**src/rtl/cva6_ptw_sv32.sv**
```systemverilog
// Sv32 two-level hardware page-table walker feeding cva6_tlb_sv32.update_i.
// One memory read in flight at a time; completion and fault pulses are registered.
module cva6_ptw_sv32 #(
  parameter int unsigned ASID_WIDTH = 1
) (
  input  logic                  clk_i,
  input  logic                  rst_ni,
  input  logic                  flush_i,
  input  logic [21:0]           satp_ppn_i,
  input  logic                  walk_req_i,
  input  logic [31:0]           walk_vaddr_i,
  input  logic [ASID_WIDTH-1:0] walk_asid_i,
  output logic                  walk_ready_o,
  output logic                  mem_req_o,
  output logic [33:0]           mem_addr_o,
  input  logic                  mem_gnt_i,
  input  logic                  mem_rvalid_i,
  input  logic [31:0]           mem_rdata_i,
  output logic [62:0]           update_o,
  output logic                  walk_done_o,
  output logic                  walk_error_o,
  output logic                  busy_o
);

  // Memory handshake: a read is offered while mem_req_o is high and counts as
  // accepted in the cycle mem_gnt_i is high; exactly one mem_rvalid_i answers it.
  typedef enum logic [2:0] {
    IDLE, WAIT_GNT, WAIT_RVALID, DONE, FAULT, DRAIN
  } state_e;

  state_e                state_q, state_d;
  logic                  level_q, level_d;
  logic [19:0]           vpn_q, vpn_d;
  logic [ASID_WIDTH-1:0] asid_q, asid_d;
  logic [31:0]           pte_q, pte_d;
  logic [33:0]           addr_q, addr_d;
  logic [62:0]           upd_q, upd_d;
  logic                  ready_q, ready_d;
  logic                  done_q, done_d;
  logic                  error_q, error_d;

  logic        pte_v, pte_r, pte_w, pte_x, pte_a, pte_leaf;
  logic [21:0] pte_ppn;
  logic [8:0]  asid_ext;
  logic        unused_vaddr_bits;

  assign pte_v    = mem_rdata_i[0];
  assign pte_r    = mem_rdata_i[1];
  assign pte_w    = mem_rdata_i[2];
  assign pte_x    = mem_rdata_i[3];
  assign pte_a    = mem_rdata_i[6];
  assign pte_ppn  = mem_rdata_i[31:10];
  assign pte_leaf = pte_r | pte_x;
  assign asid_ext = 9'(asid_q);
  assign unused_vaddr_bits = ^walk_vaddr_i[11:0];

  always_comb begin
    state_d = state_q;
    level_d = level_q;
    vpn_d   = vpn_q;
    asid_d  = asid_q;
    pte_d   = pte_q;
    addr_d  = addr_q;
    upd_d   = {1'b0, upd_q[61:0]};
    done_d  = 1'b0;
    error_d = 1'b0;

    case (state_q)
      IDLE: begin
        // A flush in the same cycle as a request wins: the request is dropped.
        if (walk_req_i && ready_q && !flush_i) begin
          vpn_d   = walk_vaddr_i[31:12];
          asid_d  = walk_asid_i;
          level_d = 1'b1;
          addr_d  = {satp_ppn_i, 12'b0} + {22'b0, walk_vaddr_i[31:22], 2'b0};
          state_d = WAIT_GNT;
        end
      end
      WAIT_GNT: begin
        if (flush_i) state_d = mem_gnt_i ? DRAIN : IDLE;
        else if (mem_gnt_i) state_d = WAIT_RVALID;
      end
      WAIT_RVALID: begin
        if (mem_rvalid_i) begin
          if (flush_i) begin
            state_d = IDLE;
          end else if (!pte_v || (!pte_r && pte_w)) begin
            state_d = FAULT;
          end else if (pte_leaf) begin
            pte_d = mem_rdata_i;
            if (!pte_a || (level_q && (pte_ppn[9:0] != 10'd0))) state_d = FAULT;
            else state_d = DONE;
          end else if (level_q) begin
            level_d = 1'b0;
            addr_d  = {pte_ppn, 12'b0} + {22'b0, vpn_q[9:0], 2'b0};
            state_d = WAIT_GNT;
          end else begin
            state_d = FAULT;
          end
        end else if (flush_i) begin
          state_d = DRAIN;
        end
      end
      DONE: begin
        done_d  = 1'b1;
        upd_d   = {1'b1, level_q, vpn_q, asid_ext, pte_q};
        state_d = IDLE;
      end
      FAULT: begin
        error_d = 1'b1;
        state_d = IDLE;
      end
      DRAIN: begin
        if (mem_rvalid_i) state_d = IDLE;
      end
      default: state_d = IDLE;
    endcase

    // Hold off new requests while the completion pulse of the last walk is visible.
    ready_d = (state_d == IDLE) && (state_q != DONE) && (state_q != FAULT);
  end

  always_ff @(posedge clk_i or negedge rst_ni) begin
    if (!rst_ni) begin
      state_q <= IDLE;
      level_q <= 1'b0;
      vpn_q   <= '0;
      asid_q  <= '0;
      pte_q   <= '0;
      addr_q  <= '0;
      upd_q   <= '0;
      ready_q <= 1'b0;
      done_q  <= 1'b0;
      error_q <= 1'b0;
    end else begin
      state_q <= state_d;
      level_q <= level_d;
      vpn_q   <= vpn_d;
      asid_q  <= asid_d;
      pte_q   <= pte_d;
      addr_q  <= addr_d;
      upd_q   <= upd_d;
      ready_q <= ready_d;
      done_q  <= done_d;
      error_q <= error_d;
    end
  end

  assign walk_ready_o = ready_q;
  assign mem_req_o    = (state_q == WAIT_GNT);
  assign mem_addr_o   = addr_q;
  assign update_o     = upd_q;
  assign walk_done_o  = done_q;
  assign walk_error_o = error_q;
  assign busy_o       = (state_q != IDLE);

endmodule

```
**config.mk**
```make
export PLATFORM = asap7
export DESIGN_NAME = cva6_ptw_sv32
export DESIGN_NICKNAME = d
export VERILOG_FILES = /design/src/rtl/cva6_ptw_sv32.sv
export SDC_FILE = /design/constraint.sdc
export NUM_CORES = 1
export LEC_CHECK = 0
export BUFFER_PORTS_ARGS = -buffer_cell BUFx2_ASAP7_75t_R
export CAP_MARGIN = 0
export CORE_MARGIN = 2.5
export CORE_UTILIZATION = 55
export CORNER = TC
export DETAILED_ROUTE_END_ITERATION = 8
export PLACE_DENSITY_LB_ADDON = 0.08
export SYNTH_ARGS = -nofsm -noshare
export SYNTH_HDL_FRONTEND = slang
export SYNTH_SLANG_ARGS = --single-unit
```
**constraint.sdc**
```tcl
# times in ps, capacitances in fF
create_clock -name clk_i -period 340 [get_ports clk_i]
set_clock_uncertainty 5 [all_clocks]
set_input_delay 68 -clock clk_i [delete_from_list [all_inputs] [get_ports clk_i]]
set_output_delay 68 -clock clk_i [all_outputs]
set_load 2 [all_outputs]
```
**asap7_excerpts/config.mk**
```make
# Excerpt of asap7/config.mk
# A value set with ?= is a default, which the design's own settings replace.
export DONT_USE_CELLS          = *x1p*_ASAP7* *xp*_ASAP7*
export DONT_USE_CELLS          += SDF* ICG*
export IO_PLACER_H             ?= M4
export IO_PLACER_V             ?= M5
export PLACE_DENSITY ?= 0.60
export MIN_ROUTING_LAYER       ?= M2
export MIN_CLK_ROUTING_LAYER   ?= M4
export MAX_ROUTING_LAYER       ?= M7
```
**asap7_excerpts/tech.lef**
```lef
# Excerpt of asap7/lef/asap7_tech_1x_201209.lef
LAYER M2
  TYPE ROUTING ;
  DIRECTION HORIZONTAL ;
  WIDTH 0.018 ;
  PITCH 0.045 0.036 ;
END M2
LAYER M3
  TYPE ROUTING ;
  DIRECTION VERTICAL ;
  PITCH 0.036 ;
  WIDTH 0.018 ;
END M3
LAYER M4
  TYPE ROUTING ;
  DIRECTION HORIZONTAL ;
  PITCH 0.048 ;
  WIDTH 0.024 ;
END M4
LAYER M5
  TYPE ROUTING ;
  DIRECTION VERTICAL ;
  PITCH 0.048 ;
  WIDTH 0.024 ;
END M5
LAYER M6
  TYPE ROUTING ;
  DIRECTION HORIZONTAL ;
  PITCH 0.064 ;
  WIDTH 0.032 ;
END M6
LAYER M7
  TYPE ROUTING ;
  DIRECTION VERTICAL ;
  PITCH 0.064 ;
  WIDTH 0.032 ;
  TYPE ROUTING ;
  DIRECTION VERTICAL ;
END M7
# Excerpt of asap7/lef/asap7sc7p5t_28_R_1x_220121a.lef
SITE asap7sc7p5t
  CLASS CORE ;
  SIZE 0.054 BY 0.270 ;
END asap7sc7p5t
```
**asap7_excerpts/setRC.tcl**
```tcl
# Excerpt of asap7/setRC.tcl
# Resistance in kohm and capacitance in fF, per um of wire. Final timing uses extracted values instead.
set_layer_rc -layer M2 -resistance 4.62311E-02 -capacitance 1.84542E-01
set_layer_rc -layer M3 -resistance 3.63251E-02 -capacitance 1.53955E-01
set_layer_rc -layer M4 -resistance 2.03083E-02 -capacitance 1.89434E-01
set_layer_rc -layer M5 -resistance 1.93005E-02 -capacitance 1.71593E-01
set_layer_rc -layer M6 -resistance 1.18619E-02 -capacitance 1.76146E-01
set_layer_rc -layer M7 -resistance 1.25311E-02 -capacitance 1.47030E-01
set_wire_rc -signal -resistance 3.23151E-02 -capacitance 1.73323E-01
set_wire_rc -clock -resistance 5.13971E-02 -capacitance 1.44549E-01
```
**asap7_excerpts/cells.lib**
```liberty
/* An excerpt, not the whole library; the values are those that the flow read. It holds, for a
   selection of cell families, the type with the most instances after synthesis (run 1). It also
   covers part of the worst setup path after synthesis (run 1). Delay tables are given for some arcs
   of that path, cut to the rows and columns near its slews and loads. Of an arc's conditions, only
   those that set its delay on the path are kept. Further tables are examples, with their first few
   index points only. Units and nominal conditions, the same in each file, are given once. Other
   cells, attributes and tables are omitted. */
/* asap7/lib/NLDM/asap7sc7p5t_INVBUF_RVT_TT_nldm_220122.lib.gz */
library (asap7sc7p5t_INVBUF_RVT_TT_nldm_211120) {
  delay_model : table_lookup;
  capacitive_load_unit (1,ff);
  leakage_power_unit : "1pW";
  time_unit : "1ps";
  voltage_unit : "1V";
  nom_temperature : 25;
  nom_voltage : 0.7;
  operating_conditions (PVT_0P7V_25C) {
    process : 1;
    temperature : 25;
    voltage : 0.7;
  }
  lu_table_template (delay_template_7x7_x1) {
    variable_1 : input_net_transition;
    variable_2 : total_output_net_capacitance;
  }
  cell (BUFx6f_ASAP7_75t_R) {
    area : 0.1458;
    pin (Y) {
      direction : output;
      function : "A";
      timing () {
        related_pin : "A";
        timing_sense : positive_unate;
        timing_type : combinational;
        cell_fall (delay_template_7x7_x1) {
          index_1 ("20, 40");
          index_2 ("5.76, 11.52, 23.04");
          values ( \
            "23.4789, 27.2467, 33.9522", \
            "29.6023, 33.501, 40.2615" \
          );
        }
      }
    }
    pin (A) {
      direction : input;
      capacitance : 1.20287;
    }
  }
  cell (INVx1_ASAP7_75t_R) {
    area : 0.04374;
    leakage_power () {
      value : 51.1588;
    }
    pin (Y) {
      direction : output;
      function : "!A";
    }
    pin (A) {
      direction : input;
      capacitance : 0.619928;
    }
  }
}
/* asap7/lib/NLDM/asap7sc7p5t_OA_RVT_TT_nldm_211120.lib.gz */
library (asap7sc7p5t_OA_RVT_TT_nldm_211120) {
  lu_table_template (delay_template_7x7_x1) {
    variable_1 : input_net_transition;
    variable_2 : total_output_net_capacitance;
  }
  cell (OA21x2_ASAP7_75t_R) {
    area : 0.10206;
    leakage_power () {
      value : 177.822;
    }
    pin (Y) {
      direction : output;
      function : "(A1 * B) + (A2 * B)";
    }
    pin (A1) {
      direction : input;
      capacitance : 0.554684;
    }
    pin (A2) {
      direction : input;
      capacitance : 0.584891;
    }
    pin (B) {
      direction : input;
      capacitance : 0.572654;
    }
  }
  cell (OA31x2_ASAP7_75t_R) {
    area : 0.2187;
    pin (Y) {
      direction : output;
      function : "(A1 * B1) + (A2 * B1) + (A3 * B1)";
      timing () {
        related_pin : "A3";
        timing_sense : positive_unate;
        timing_type : combinational;
        cell_fall (delay_template_7x7_x1) {
          index_1 ("10, 20, 40, 80");
          index_2 ("2.88, 5.76");
          values ( \
            "28.4735, 34.2911", \
            "31.3022, 37.1234", \
            "36.5482, 42.4222", \
            "43.4719, 49.5325" \
          );
        }
      }
    }
    pin (A1) {
      direction : input;
      capacitance : 0.881756;
    }
    pin (A2) {
      direction : input;
      capacitance : 0.886317;
    }
    pin (A3) {
      direction : input;
      capacitance : 1.06364;
    }
    pin (B1) {
      direction : input;
      capacitance : 0.5018;
    }
  }
  cell (OAI21x1_ASAP7_75t_R) {
    area : 0.11664;
    pin (Y) {
      direction : output;
      function : "(!A1 * !A2) + (!B)";
      timing () {
        related_pin : "B";
        timing_sense : negative_unate;
        timing_type : combinational;
        when : "(!A1 * A2)";
        cell_rise (delay_template_7x7_x1) {
          index_1 ("10, 20");
          index_2 ("0.72, 1.44");
          values ( \
            "7.60253, 9.22537", \
            "10.0604, 12.2765" \
          );
        }
      }
    }
    pin (A1) {
      direction : input;
      capacitance : 1.1124;
    }
    pin (A2) {
      direction : input;
      capacitance : 0.952497;
    }
    pin (B) {
      direction : input;
      capacitance : 1.25069;
    }
  }
}
/* asap7/lib/NLDM/asap7sc7p5t_SEQ_RVT_TT_nldm_220123.lib */
library (asap7sc7p5t_SEQ_RVT_TT_nldm_220123) {
  power_lut_template (passive_power_template_7x1) {
    variable_1 : input_transition_time;
  }
  cell (DFFASRHQNx1_ASAP7_75t_R) {
    area : 0.37908;
    leakage_power () {
      value : 288.555;
    }
    pin (QN) {
      direction : output;
      function : "IQN";
    }
    pin (CLK) {
      direction : input;
      capacitance : 0.462899;
      internal_power () {
        when : "(!D * !RESETN * !SETN * !QN)";
        rise_power (passive_power_template_7x1) {
          index_1 ("5, 10");
          values ( \
            "0.267014, 0.264108" \
          );
        }
      }
    }
    pin (D) {
      direction : input;
      capacitance : 0.561679;
    }
    pin (RESETN) {
      direction : input;
      capacitance : 0.73979;
    }
    pin (SETN) {
      direction : input;
      capacitance : 1.07945;
    }
    ff (IQN,IQNN) {
      clear : "!SETN";
      clocked_on : "CLK";
      next_state : "!D";
      preset : "!RESETN";
    }
  }
}
/* asap7/lib/NLDM/asap7sc7p5t_SIMPLE_RVT_TT_nldm_211120.lib.gz */
library (asap7sc7p5t_SIMPLE_RVT_TT_nldm_211120) {
  lu_table_template (delay_template_7x7_x1) {
    variable_1 : input_net_transition;
    variable_2 : total_output_net_capacitance;
  }
  cell (OR4x1_ASAP7_75t_R) {
    area : 0.10206;
    pin (Y) {
      direction : output;
      function : "(A) + (B) + (C) + (D)";
      timing () {
        related_pin : "A";
        timing_sense : positive_unate;
        timing_type : combinational;
        cell_fall (delay_template_7x7_x1) {
          index_1 ("10, 20, 40");
          index_2 ("0.72, 1.44");
          values ( \
            "32.5444, 36.6141", \
            "34.8746, 38.9533", \
            "40.6072, 44.657" \
          );
        }
      }
    }
    pin (A) {
      direction : input;
      capacitance : 0.596175;
    }
    pin (B) {
      direction : input;
      capacitance : 0.551855;
    }
    pin (C) {
      direction : input;
      capacitance : 0.547777;
    }
    pin (D) {
      direction : input;
      capacitance : 0.567232;
    }
  }
  cell (OR5x1_ASAP7_75t_R) {
    area : 0.11664;
    pin (Y) {
      direction : output;
      function : "(A) + (B) + (C) + (D) + (E)";
      timing () {
        related_pin : "D";
        timing_sense : positive_unate;
        timing_type : combinational;
        cell_fall (delay_template_7x7_x1) {
          index_1 ("20, 40, 80");
          index_2 ("2.88, 5.76");
          values ( \
            "59.6515, 71.5095", \
            "63.1926, 75.0521", \
            "68.937, 80.9289" \
          );
        }
      }
    }
    pin (A) {
      direction : input;
      capacitance : 0.516661;
    }
    pin (B) {
      direction : input;
      capacitance : 0.469667;
    }
    pin (C) {
      direction : input;
      capacitance : 0.468006;
    }
    pin (D) {
      direction : input;
      capacitance : 0.468636;
    }
    pin (E) {
      direction : input;
      capacitance : 0.505944;
    }
  }
}
```
# After elaboration in Yosys (flattened, before gate mapping)
# Cells that the tools add are included.
# word_totals
regBits,149
out_inout_bits,102
# op_classes
n_addsub,2
eq_ne,13
muxes,29
bitwise,3
reduce_logical,21
# op_table
op,n
$mux W34,6
$add A34 B12 Y34,2
$pmux W34 S2,1
$mux W63,1
$mux W3,12
$ne A2 B2 Y1 const B,6
$pmux W3 S4,1
$reduce_bool A10 Y1,1
$mux W1,7
$reduce_and A7 Y1,1
$eq A3 B2 Y1 const B,2
$eq A3 B3 Y1 const B,2
$logic_and A1 B1 Y1,6
$logic_not A3 Y1,2
$reduce_and A6 Y1,1
$reduce_and A5 Y1,1
$logic_not A1 Y1,4
$eq A3 B1 Y1 const B,1
$ne A3 B2 Y1 const B,1
$ne A3 B3 Y1 const B,1
$reduce_bool A3 Y1,1
$logic_or A1 B1 Y1,2
$not A1 Y1,2
$pmux W1 S2,1
3 further kinds,3

# Logic depth before layout (Yosys ltp)
# Gate-level depths: netlist (run 1).
# logic_depth
word_depth,12
depth_mapped,7

# Worst setup path before layout (run 1)
# Ideal clock, no wire load.
# synth_path
kind,input port to flip-flop
start,in flush_i
end,reg addr_q[8] (netlist: mem_addr_o[8])
setup_ps,26.9
arrival_time_ps,268.1
setup_slack_ps,40.0
path_stages,6
path_buffers,2
cell_sequence,BUFx2 > OR5x1 > OA31x2 > BUFx6f > OR4x1 > OAI21x1
# synth_between
elab_chain_cells,4
word_cells_on_any_way,5
# synth_rtl
element,line_no,text
start: declaration,8,"input logic flush_i,"
$logic_not A1 Y1,71,if (walk_req_i && ready_q && !flush_i) begin
$logic_and A1 B1 Y1,71,
$ne A2 B2 Y1 (no line),n/a,
$reduce_and A7 Y1 (no line) (*),n/a,
end signal: assignment,141,addr_q <= addr_d;
end: declaration,36,"logic [33:0] addr_q, addr_d;"
# Every way passes the cells marked *; elsewhere a longest branch is shown, timed or not.
# A chain may end at the register's enable or synchronous reset.

# Worst setup path after layout (run 1)
# layout_path
start,reg state_q[0]
end,out mem_req_o
# layout_between
elab_chain_cells,1
# layout_rtl
element,line_no,text
start: declaration,31,"state_e state_q, state_d;"
start signal: assignment,136,state_q <= state_d;
$eq A3 B1 Y1,150,assign mem_req_o = (state_q == WAIT_GNT);
end: declaration,14,"output logic mem_req_o,"
# No other way between the ends.

# Use of the excerpt's cells after synthesis (run 1)
# synth_cells_by_type
cell,n,total_area_um2
DFFASRHQNx1,146,55.346
INVx1,101,4.418
OA21x2,88,8.981
OR4x1,14,1.429
OAI21x1,13,1.516
BUFx6f,8,1.166
OA31x2,3,0.656
OR5x1,2,0.233
types not in the excerpt (24),320,28.533
total,695,102.279

# Slew, load and delay along the worst setup path after synthesis (run 1)
# Ideal clock, no wire load.
# synth_path_start
kind,input port to flip-flop
input_arrival_ps,68.0
# synth_arcs
cell,pins,edge_in_out,input_transition_ps,load_cap_fF,cell_delay_ps
BUFx2,A->Y,fall->fall,0.0,4.96,23.6
OR5x1,D->Y,fall->fall,21.1,3.92,64.1
OA31x2,A3->Y,fall->fall,38.2,5.58,41.6
BUFx6f,A->Y,fall->fall,26.9,5.89,25.7
OR4x1,A->Y,fall->fall,11.8,1.25,36.0
OAI21x1,B->Y,fall->rise,17.9,0.56,9.1
# synth_capture
arrival_time_ps,268.1
required_time_ps,308.1
setup_slack_ps,40.0

==> flow_summary.toml, run 1 <==
[final_layout]
antenna_cells = 0
fin_nets = 1165
final_util = 0.737
fin_area_sq_um = 132
area_growth_pct = 29.2
drive_above_1_share = 0.394
fillCellCount = 1012

[power_and_ir_drop]
power_density_nw_per_um2 = 18400
p_leak_nw = 93.2
power_mw = 2.43
peakVddDrop_uv = 4940

[logic_synthesis]
synth_seq_cells = 146
ys.flop_type = "DFFASRHQNx1"
async_flop_share = 1.00
seq_area_frac_synth = 0.541
yosysMostFrequentCell = "DFFASRHQNx1"
synth_area_leaders = "DFFASRHQNx1 (54%), OA21x2 (8.8%), NOR2x1 (5.5%)"
postSynthAreaPerCell_sq_um = 0.147
yosys-top-cells-count = "DFFASRHQNx1 (146), INVx1 (101), OA21x2 (88)"
synth_area_leader_cell = "DFFASRHQNx1"
yosysUniqueCellTypes = 32
synth_cells = 695
netlist_area_sq_um = 102
yosysWarnings = 1
synth_top_cell_area_share = 0.541

[clock_tree]
clock-sinks = 146
cts_tree = "built"
cts_made_buffers = 17
cts_buffer_depth = 2
cts_setup_buffers = 0
post_cts_resize_count = 0
cts_root_buf = "BUFx4"
clock_latency_ps = 87
h-tree-depth = 4
clk_pin_slew_ps = 16

[setup_path]
worst-path-max-fanout = 8
worstSetupStartpointType = "register"
critPathSlowestCell = "DFFASRHQNx1"
critical_path_class = "register to output port"
critPathRequiredTime_ps = 267
end_kind = "output port"
reg2reg_slack_ps = 22
crit_chain = "INVx2 -> AND3x1 -> BUFx2"
cp_slowest_stage_delay_ps = 78
critPathArrivalTime_ps = 248

[global_routing]
grt_max_degree = 74
grt_overflow_total = 0
m2_usage = 0.164
grt_pass1_wl_um = 3620
m3_usage = 0.155
grt.busiest_layer = "M2"
m4_usage = 0.0562
globalRouteTotalUtil = 0.0828
grt_pass1_vias = 6871

[sta]
max_freq_mhz = 3120
fin_crit_ps = 321
rsz0062_at_grt = "no"
whs_ps = 5.23
slew_viol_final = 0
setup_viol = 0
finalSetupTns_ps = 0
tightest_slew_ps = 151
hold_violations = 0
fin_crit_sh = 0.943
slew_headroom = 0.528

[die]
pin_count = 195
core_sq_um = 179
die_area_sq_um = 347
die_y_um = 18.6
start_util = 0.570
rows = 49
die_w_um = 18.6

[detailed_routing]
ant_nets = 0
m2_length_um = 778
vias = 7367
m3WireLength_um = 1090
wl_m4_um = 368
routedWlPerCell_um = 2.02
drtIter0Drc = 194
drc = 0
vias_per_cell = 6.23
wirelength_um = 2390
dr.pass1.iters = 4

[placement]
place_hpwl_um = 1790
place.gp.congestion = 0.550
numPortBuffers = 172
place_area_sq_um = 122

[status]
status = "finished clean"

[job]
max_cap_violations = 0

[min_path]
hold_path.class = "primary input to register"
==> power breakdown <==
part	total [mW]	switching (mW)	internal (mW)
sequential	1.01	0.143	0.864
combinational	0.936	0.456	0.480
clock	0.484	0.208	0.275
total	2.43	0.807	1.62
==> layer usage <==
| metal | up-vias | share of wire |
|---|---|---|
| M1 | 2794 | - |
| M2 | 3938 | 0.33 |
| M3 | 523 | 0.46 |
| M4 | 112 | 0.15 |
| M5 | 0 | 0.062 |
| M6 | 0 | 0 |
| M7 | - | 0 |
==> flip-flops by register name, indices dropped and copies added, names as in the netlist <==
| signal | count |
|---|---|
| update_o | 55 |
| mem_addr_o | 32 |
| vpn_q | 20 |
| level_q | 1 |
| asid_q | 1 |
| walk_error_o | 1 |
| pte_q | 32 |
| state_q | 3 |
| walk_ready_o | 1 |
==> cell families after synthesis <==
group / share of synthesized area
flops: 0.541
buf+inv: 0.0882
other cells: 0.000855
xor+xnor: 0.00314
simple gates: 0.174
compound gates: 0.193
==> layout make-up <==
class                      instances  area (sq um)  share of cell area
multi-input combinational        392          37.8               0.286
clock buffer                      22          4.33              0.0328
sequential                       146          55.3               0.419
timing repair buffer             256          19.6               0.148
tap                               98          2.86              0.0216
inverter                         103          4.55              0.0344
clock inverter                    10         0.860             0.00651
tie                              156          6.82              0.0516
==> critical path: cells and delay by family (launching register included) <==
kind,cells,cell delay [ps]
buffers and inverters,2,52
flip-flops,1,78
AND/OR/NAND/NOR,1,30
==> layout by cell type (no fill, tap or decap), types with 2 or more instances in the layout <==
cell type,Yosys,layout
INVx1,101,101
OAI21x1,13,13
BUFx4,0,2
TIEHIx1,1,146
TIELOx1,1,10
BUFx8,0,2
NAND2x1,59,59
AND3x1,8,8
OR5x1,2,2
OA21x2,88,88
AO21x1,61,61
INVx3,1,5
XOR2x2,2,2
AND2x2,26,26
INVx4,0,4
OA31x2,3,3
OR4x1,14,14
BUFx3,4,13
AOI21x1,23,23
NOR2x1,64,64
AND4x1,2,2
OR3x1,5,5
DFFASRHQNx1,146,146
BUFx10,0,20
BUFx2,39,233
BUFx6f,8,8
OR2x2,15,15
==> through the flow <==
stage,setup WS (ps),std cells
4_1_cts,19.1,1165
3_5_place_dp,20.9,1089
3_3_place_gp,20.1,1089
2_1_floorplan,40.0,849
6_report,19.4,1183
5_1_grt,11.2,1183
==> repair_timing <==
action	in CTS	in global routing
endpoints found under the setup margin	0	0
hold buffers	44	18
hold endpoints to repair	48	18
==> final timing paths <==
kind,from,end,depth (start not counted)
worst max-delay path,state_q[0]$_DFF_PN0_,mem_req_o,3
min in group asynchronous,rst_ni,update_o[25]$_DFFE_PN0P_,2
max in group asynchronous,rst_ni,pte_q[16]$_DFFE_PN0P_,3
worst max register to register,state_q[1]$_DFF_PN0_,mem_addr_o[20]$_DFFE_PN0P_,6
worst min register to register,mem_addr_o[8]$_DFFE_PN0P_,mem_addr_o[8]$_DFFE_PN0P_,1
worst min-delay path,mem_rdata_i[1],pte_q[1]$_DFFE_PN0P_,2
(Power assumes the default switching activity.)
==> run 2: changes to the inputs <==
Settings changed: CORE_UTILIZATION 55 to 49.
Clock period 340 ps to 270 ps, I/O delays scaled along.
==> run 2 against run 1 <==
Effect of this change:
- the run now ends with setup timing unresolved
- flip-flop and latch count unchanged
- total power up 33%
- hold slack got worse by 0.54 ps
- global-route usage fell by 0.17 points
- setup slack worse by 55 ps
- utilization decreased by 1.3 points
- critical path type is now register to register
- critical endpoint is now pte_q[26]$_DFFE_PN0P_
==> flow_summary.toml, run 2 (synthesized netlist as in run 1, its figures left out) <==
[sta]
rsz0062_at_grt = "yes"
tightest_slew_ps = 77.9
setup_slack_ps = -35.4
fin_crit_sh = 1.13
max_freq_mhz = 3270
slew_viol_final = 0
slew_headroom = 0.757
setup_viol = 144
fin_crit_ps = 305
hold_violations = 0

[clock_tree]
cts_tree = "built"
cts_made_buffers = 17
h-tree-depth = 4
clock_latency_ps = 83
clock-sinks = 146
cts_root_buf = "BUFx4"
clk_pin_slew_ps = 16
cts_buffer_depth = 2

[power_and_ir_drop]
peakVddDrop_uv = 5800
p_leak_nw = 121
power_mw = 3.23
power_density_nw_per_um2 = 22100

[min_path]
min_path_cells = 4
hold_path.class = "primary input to register"
min-delay-start = "satp_ppn_i[17]"
whs_endpoint = "mem_addr_o[29]$_DFFE_PN0P_"

[die]
die_area_sq_um = 378
rows = 52
die_y_um = 19.4
start_util = 0.507
pin_count = 195
core_sq_um = 202
die_w_um = 19.4

[global_routing]
grt_overflow_total = 0
grt_max_degree = 43
globalRouteTotalUtil = 0.0811
grt_pass1_vias = 7167
grt_pass1_wl_um = 3920

[detailed_routing]
drtIter0Drc = 160
wl_m4_um = 333
drc = 0
wirelength_um = 2670
ant_nets = 0
m3WireLength_um = 1290
m2_length_um = 886
routedWlPerCell_um = 2.10
dr.pass1.iters = 4
vias_per_cell = 6.28
vias = 8000
dr.max_layer_used = "M5"

[setup_path]
reg2reg_slack_ps = -35
crit_chain = "BUFx3 -> INVx5 -> OR5x1 -> BUFx3 -> NOR3x2 -> BUFx6f -> BUFx12f -> NOR2x2 -> AO21x1"
worst-r2r-cell-count = 9
worst_r2r_endpoint = "pte_q[26]$_DFFE_PN0P_"
reg2reg_from = "state_q[0]$_DFF_PN0_"
critPathRequiredTime_ps = 340
cp_slowest_stage_delay_ps = 60
critPathArrivalTime_ps = 376
cpMostUsedCell = "BUFx3"
worst-path-max-fanout = 8
worstSetupStartpointType = "register"
critical_path_class = "register to register"
end_kind = "register"
critPathSlowestCell = "DFFASRHQNx1"

[final_layout]
final_cell_mix = "BUFx2 (256), DFFASRHQNx1 (146), TIEHIx1 (146), INVx1 (101), OA21x2 (88)"
multi_input_area_sq_um = 39.9
antenna_cells = 0
area_growth_pct = 42.8
layout_commonest_cell = "BUFx2"
fillCellCount = 1131
drive_above_1_share = 0.463
fin_area_sq_um = 146
fin_nets = 1251
largest_reg_flops = 55
ff_latch_area_sq_um = 55.3

[status]
status = "finished with violations"
violations = "setup timing"

[job]
max_cap_violations = 0

[placement]
numPortBuffers = 172
place_hpwl_um = 1910
place.gp.congestion = 0.528
place_area_sq_um = 126
==> run 2: worst max-delay path, delay by kind of cell (launching register included) <==
| family | cells | cell delay (ps) |
|---|---|---|
| and+or+nand+nor | 3 | 86 |
| buffers and inverters | 5 | 112 |
| AOI/OAI and AO/OA | 1 | 24 |
| DFF | 1 | 59 |
==> run 2: where the power goes <==
group	switching, mW	total (mW)	internal, mW
Combinational	0.617	1.35	0.731
Sequential	0.200	1.29	1.09
Clock	0.261	0.599	0.338
Total	1.08	3.23	2.16
==> run 2: area by class of cell <==
type,instances,share of cell area
well taps,104,0.0208
clock inverters,9,0.00719
inverters,103,0.0314
multi-input cells,392,0.273
flip-flops and latches,146,0.379
clock buffers,22,0.0290
tie cells,156,0.0467
repair buffers,342,0.213
==> run 2: per-layer routing <==
layer  up-vias  GRT usage
M7           -          0
M6           0          0
M5           0     0.0340
M4         132     0.0413
M3         559      0.160
M2        4345      0.164
M1        2964          -
==> run 2: worst max path at each step <==
stage	to	from	slack (ps)
after floorplan	mem_addr_o[8]$_DFFE_PN0P_	state_q[0]$_DFF_PN0_	-19
after global placement	mem_addr_o[7]$_DFFE_PN0P_	state_q[0]$_DFF_PN0_	-19
after detailed placement	mem_addr_o[6]$_DFFE_PN0P_	state_q[0]$_DFF_PN0_	-23
after CTS	busy_o	state_q[0]$_DFF_PN0_	-31
after global routing	pte_q[26]$_DFFE_PN0P_	state_q[0]$_DFF_PN0_	-42
final	pte_q[26]$_DFFE_PN0P_	state_q[0]$_DFF_PN0_	-35
==> run 2: through the flow <==
stage          utilization  std cells  hold WS (ps)  setup TNS (ps)  setup WS, ps
3_3_place_gp         0.627       1126          52.6            -964         -19.1
6_report             0.724       1274          4.69           -2538         -35.4
4_1_cts              0.705       1248         0.444           -2184         -30.6
2_1_floorplan            -        849          27.8            -388         -18.9
3_5_place_dp         0.627       1126          52.7           -1109         -22.6
5_1_grt              0.724       1274        -0.318           -3596         -41.5
==> run 2: what timing repair did <==
action                                  in CTS  in global routing
setup buffers                               12                  5
pin swaps                                    6                  9
endpoints found under the hold margin       95                 17
resized for setup                           71                 38
endpoints found under the setup margin      94                145
hold buffers                                69                 17
gates cloned                                10                  6
==> run 3: changes to the inputs <==
Settings changed: RECOVER_POWER from default to 25.
==> run 3 against run 2 <==
Effect of this change:
- the flow still finishes with violations (setup timing)
- utilization fell by 0.11 points
- setup slack improved by 0.11 ps
- sequential power barely moved
- register-to-register slack barely moved
- total power barely moved
- cell count did not move
- maximum frequency barely moved
- clock power barely moved
- first-iteration DRC count rose by 0.63%
- die area did not move
- global-route usage did not move
- flip-flop and latch count did not move
- critical path type unchanged
- highest routed layer unchanged
==> flow_summary.toml, run 3 (synthesized netlist as in run 1, its figures left out) <==
[die]
die_area_sq_um = 378
core_sq_um = 202
rows = 52
die_y_um = 19.4
die_w_um = 19.4
start_util = 0.507
pin_count = 195

[sta]
setup_viol = 144
fin_crit_ps = 305
hold_violations = 0
slew_headroom = 0.655
tightest_slew_ps = 110
rsz0062_at_grt = "yes"
fin_crit_sh = 1.13
max_freq_mhz = 3280
setup_slack_ps = -35.3
slew_viol_final = 0

[job]
max_cap_violations = 0

[global_routing]
grt_pass1_vias = 7167
grt_max_degree = 43
grt_overflow_total = 0
grt_pass1_wl_um = 3920
globalRouteTotalUtil = 0.0811

[final_layout]
fin_nets = 1251
largest_reg_flops = 55
drive_above_1_share = 0.463
layout_commonest_cell = "BUFx2"
fin_area_sq_um = 146
final_cell_mix = "BUFx2 (262), DFFASRHQNx1 (146), TIEHIx1 (146), INVx1 (101), OA21x2 (88)"
area_growth_pct = 42.6
antenna_cells = 0

[placement]
place_hpwl_um = 1910
place_area_sq_um = 126
numPortBuffers = 172
place.gp.congestion = 0.528

[setup_path]
reg2reg_slack_ps = -35
critical_path_class = "register to register"
worstSetupStartpointType = "register"
critPathArrivalTime_ps = 376
critPathRequiredTime_ps = 340
worst-path-max-fanout = 8
end_kind = "register"

[detailed_routing]
m2_length_um = 884
vias_per_cell = 6.27
vias = 7986
drc = 0
wl_m4_um = 333
ant_nets = 0
routedWlPerCell_um = 2.10
wirelength_um = 2670
m3WireLength_um = 1300
drtIter0Drc = 161
dr.pass1.iters = 4

[status]
status = "finished with violations"
violations = "setup timing"

[power_and_ir_drop]
power_mw = 3.23
power_density_nw_per_um2 = 22200
peakVddDrop_uv = 5800
p_leak_nw = 121

[min_path]
hold_path.class = "primary input to register"

[clock_tree]
clk_pin_slew_ps = 16
clock_latency_ps = 84
cts_tree = "built"
cts_root_buf = "BUFx4"
cts_buffer_depth = 2
clock-sinks = 146
h-tree-depth = 4
cts_made_buffers = 17
-- run 3: cell types whose count changed in the layout (fill, tap and decap cells not counted) --
| cell | before | now |
|---|---|---|
| BUFx3 | 30 | 27 |
| BUFx4 | 2 | 1 |
| BUFx6f | 40 | 38 |
| BUFx2 | 256 | 262 |
-- run 3: critical path, stage by stage, from the launching register on --
cell and delay [ps]:
DFFASRHQNx1 60, BUFx3 26, INVx5 8, OR5x1 48, BUFx3 28, NOR3x2 25
BUFx6f 29, BUFx12f 21, NOR2x2 12, AO21x1 24
-- run 3: final timing paths --
kind / cells after the start / to / start
max reg2reg: 9 / pte_q[26]$_DFFE_PN0P_ / state_q[0]$_DFF_PN0_
max: 9 / pte_q[26]$_DFFE_PN0P_ / state_q[0]$_DFF_PN0_
min reg2reg: 1 / pte_q[0]$_DFFE_PN0P_ / pte_q[0]$_DFFE_PN0P_
max in group asynchronous: 4 / pte_q[6]$_DFFE_PN0P_ / rst_ni
min in group asynchronous: 3 / pte_q[22]$_DFFE_PN0P_ / rst_ni
min: 4 / mem_addr_o[29]$_DFFE_PN0P_ / satp_ppn_i[17]
-- run 3: cell type report --
type	count	area, sq um
multi-input cells	392	39.9
clock buffers	22	4.23
well taps	104	3.03
repair buffers	342	30.9
fillers	1136	55.8
flip-flops and latches	146	55.3
tie cells	156	6.82
inverters	103	4.59
clock inverters	9	1.05
-- run 3: power by group --
part	switching, mW	internal [mW]	leakage (nW)	total [mW]
clock network	0.261	0.338	7.27	0.599
registers	0.200	1.09	26.5	1.29
logic	0.616	0.730	86.9	1.35
-- run 3: what timing repair did --
| item | 4_1_cts | 5_1_grt |
|---|---|---|
| resized for setup | 71 | 38 |
| hold buffers | 69 | 17 |
| cloned | 10 | 6 |
| endpoints found under the hold margin | 95 | 17 |
| setup endpoints to repair | 94 | 145 |
| pin swaps | 6 | 9 |
| setup buffers | 12 | 5 |
-- run 3: layer usage --
layer	up-vias	global-route usage	share of wire
M2	4339	0.164	0.33
M6	0	0	0
M4	132	0.0413	0.12
M3	551	0.160	0.49
M7	-	0	0
M1	2964	-	-
M5	0	0.0340	0.059
-- run 3: per-stage QoR --
step	setup slack, ps	setup TNS (ps)	cells	hold WS [ps]	util
2_1_floorplan	-18.9	-388	849	27.8	-
3_3_place_gp	-19.1	-964	1126	52.6	0.627
3_5_place_dp	-22.6	-1109	1126	52.7	0.627
4_1_cts	-30.6	-2184	1248	0.444	0.705
5_1_grt	-41.5	-3596	1274	-0.318	0.723
6_report	-35.3	-2549	1274	4.74	0.723
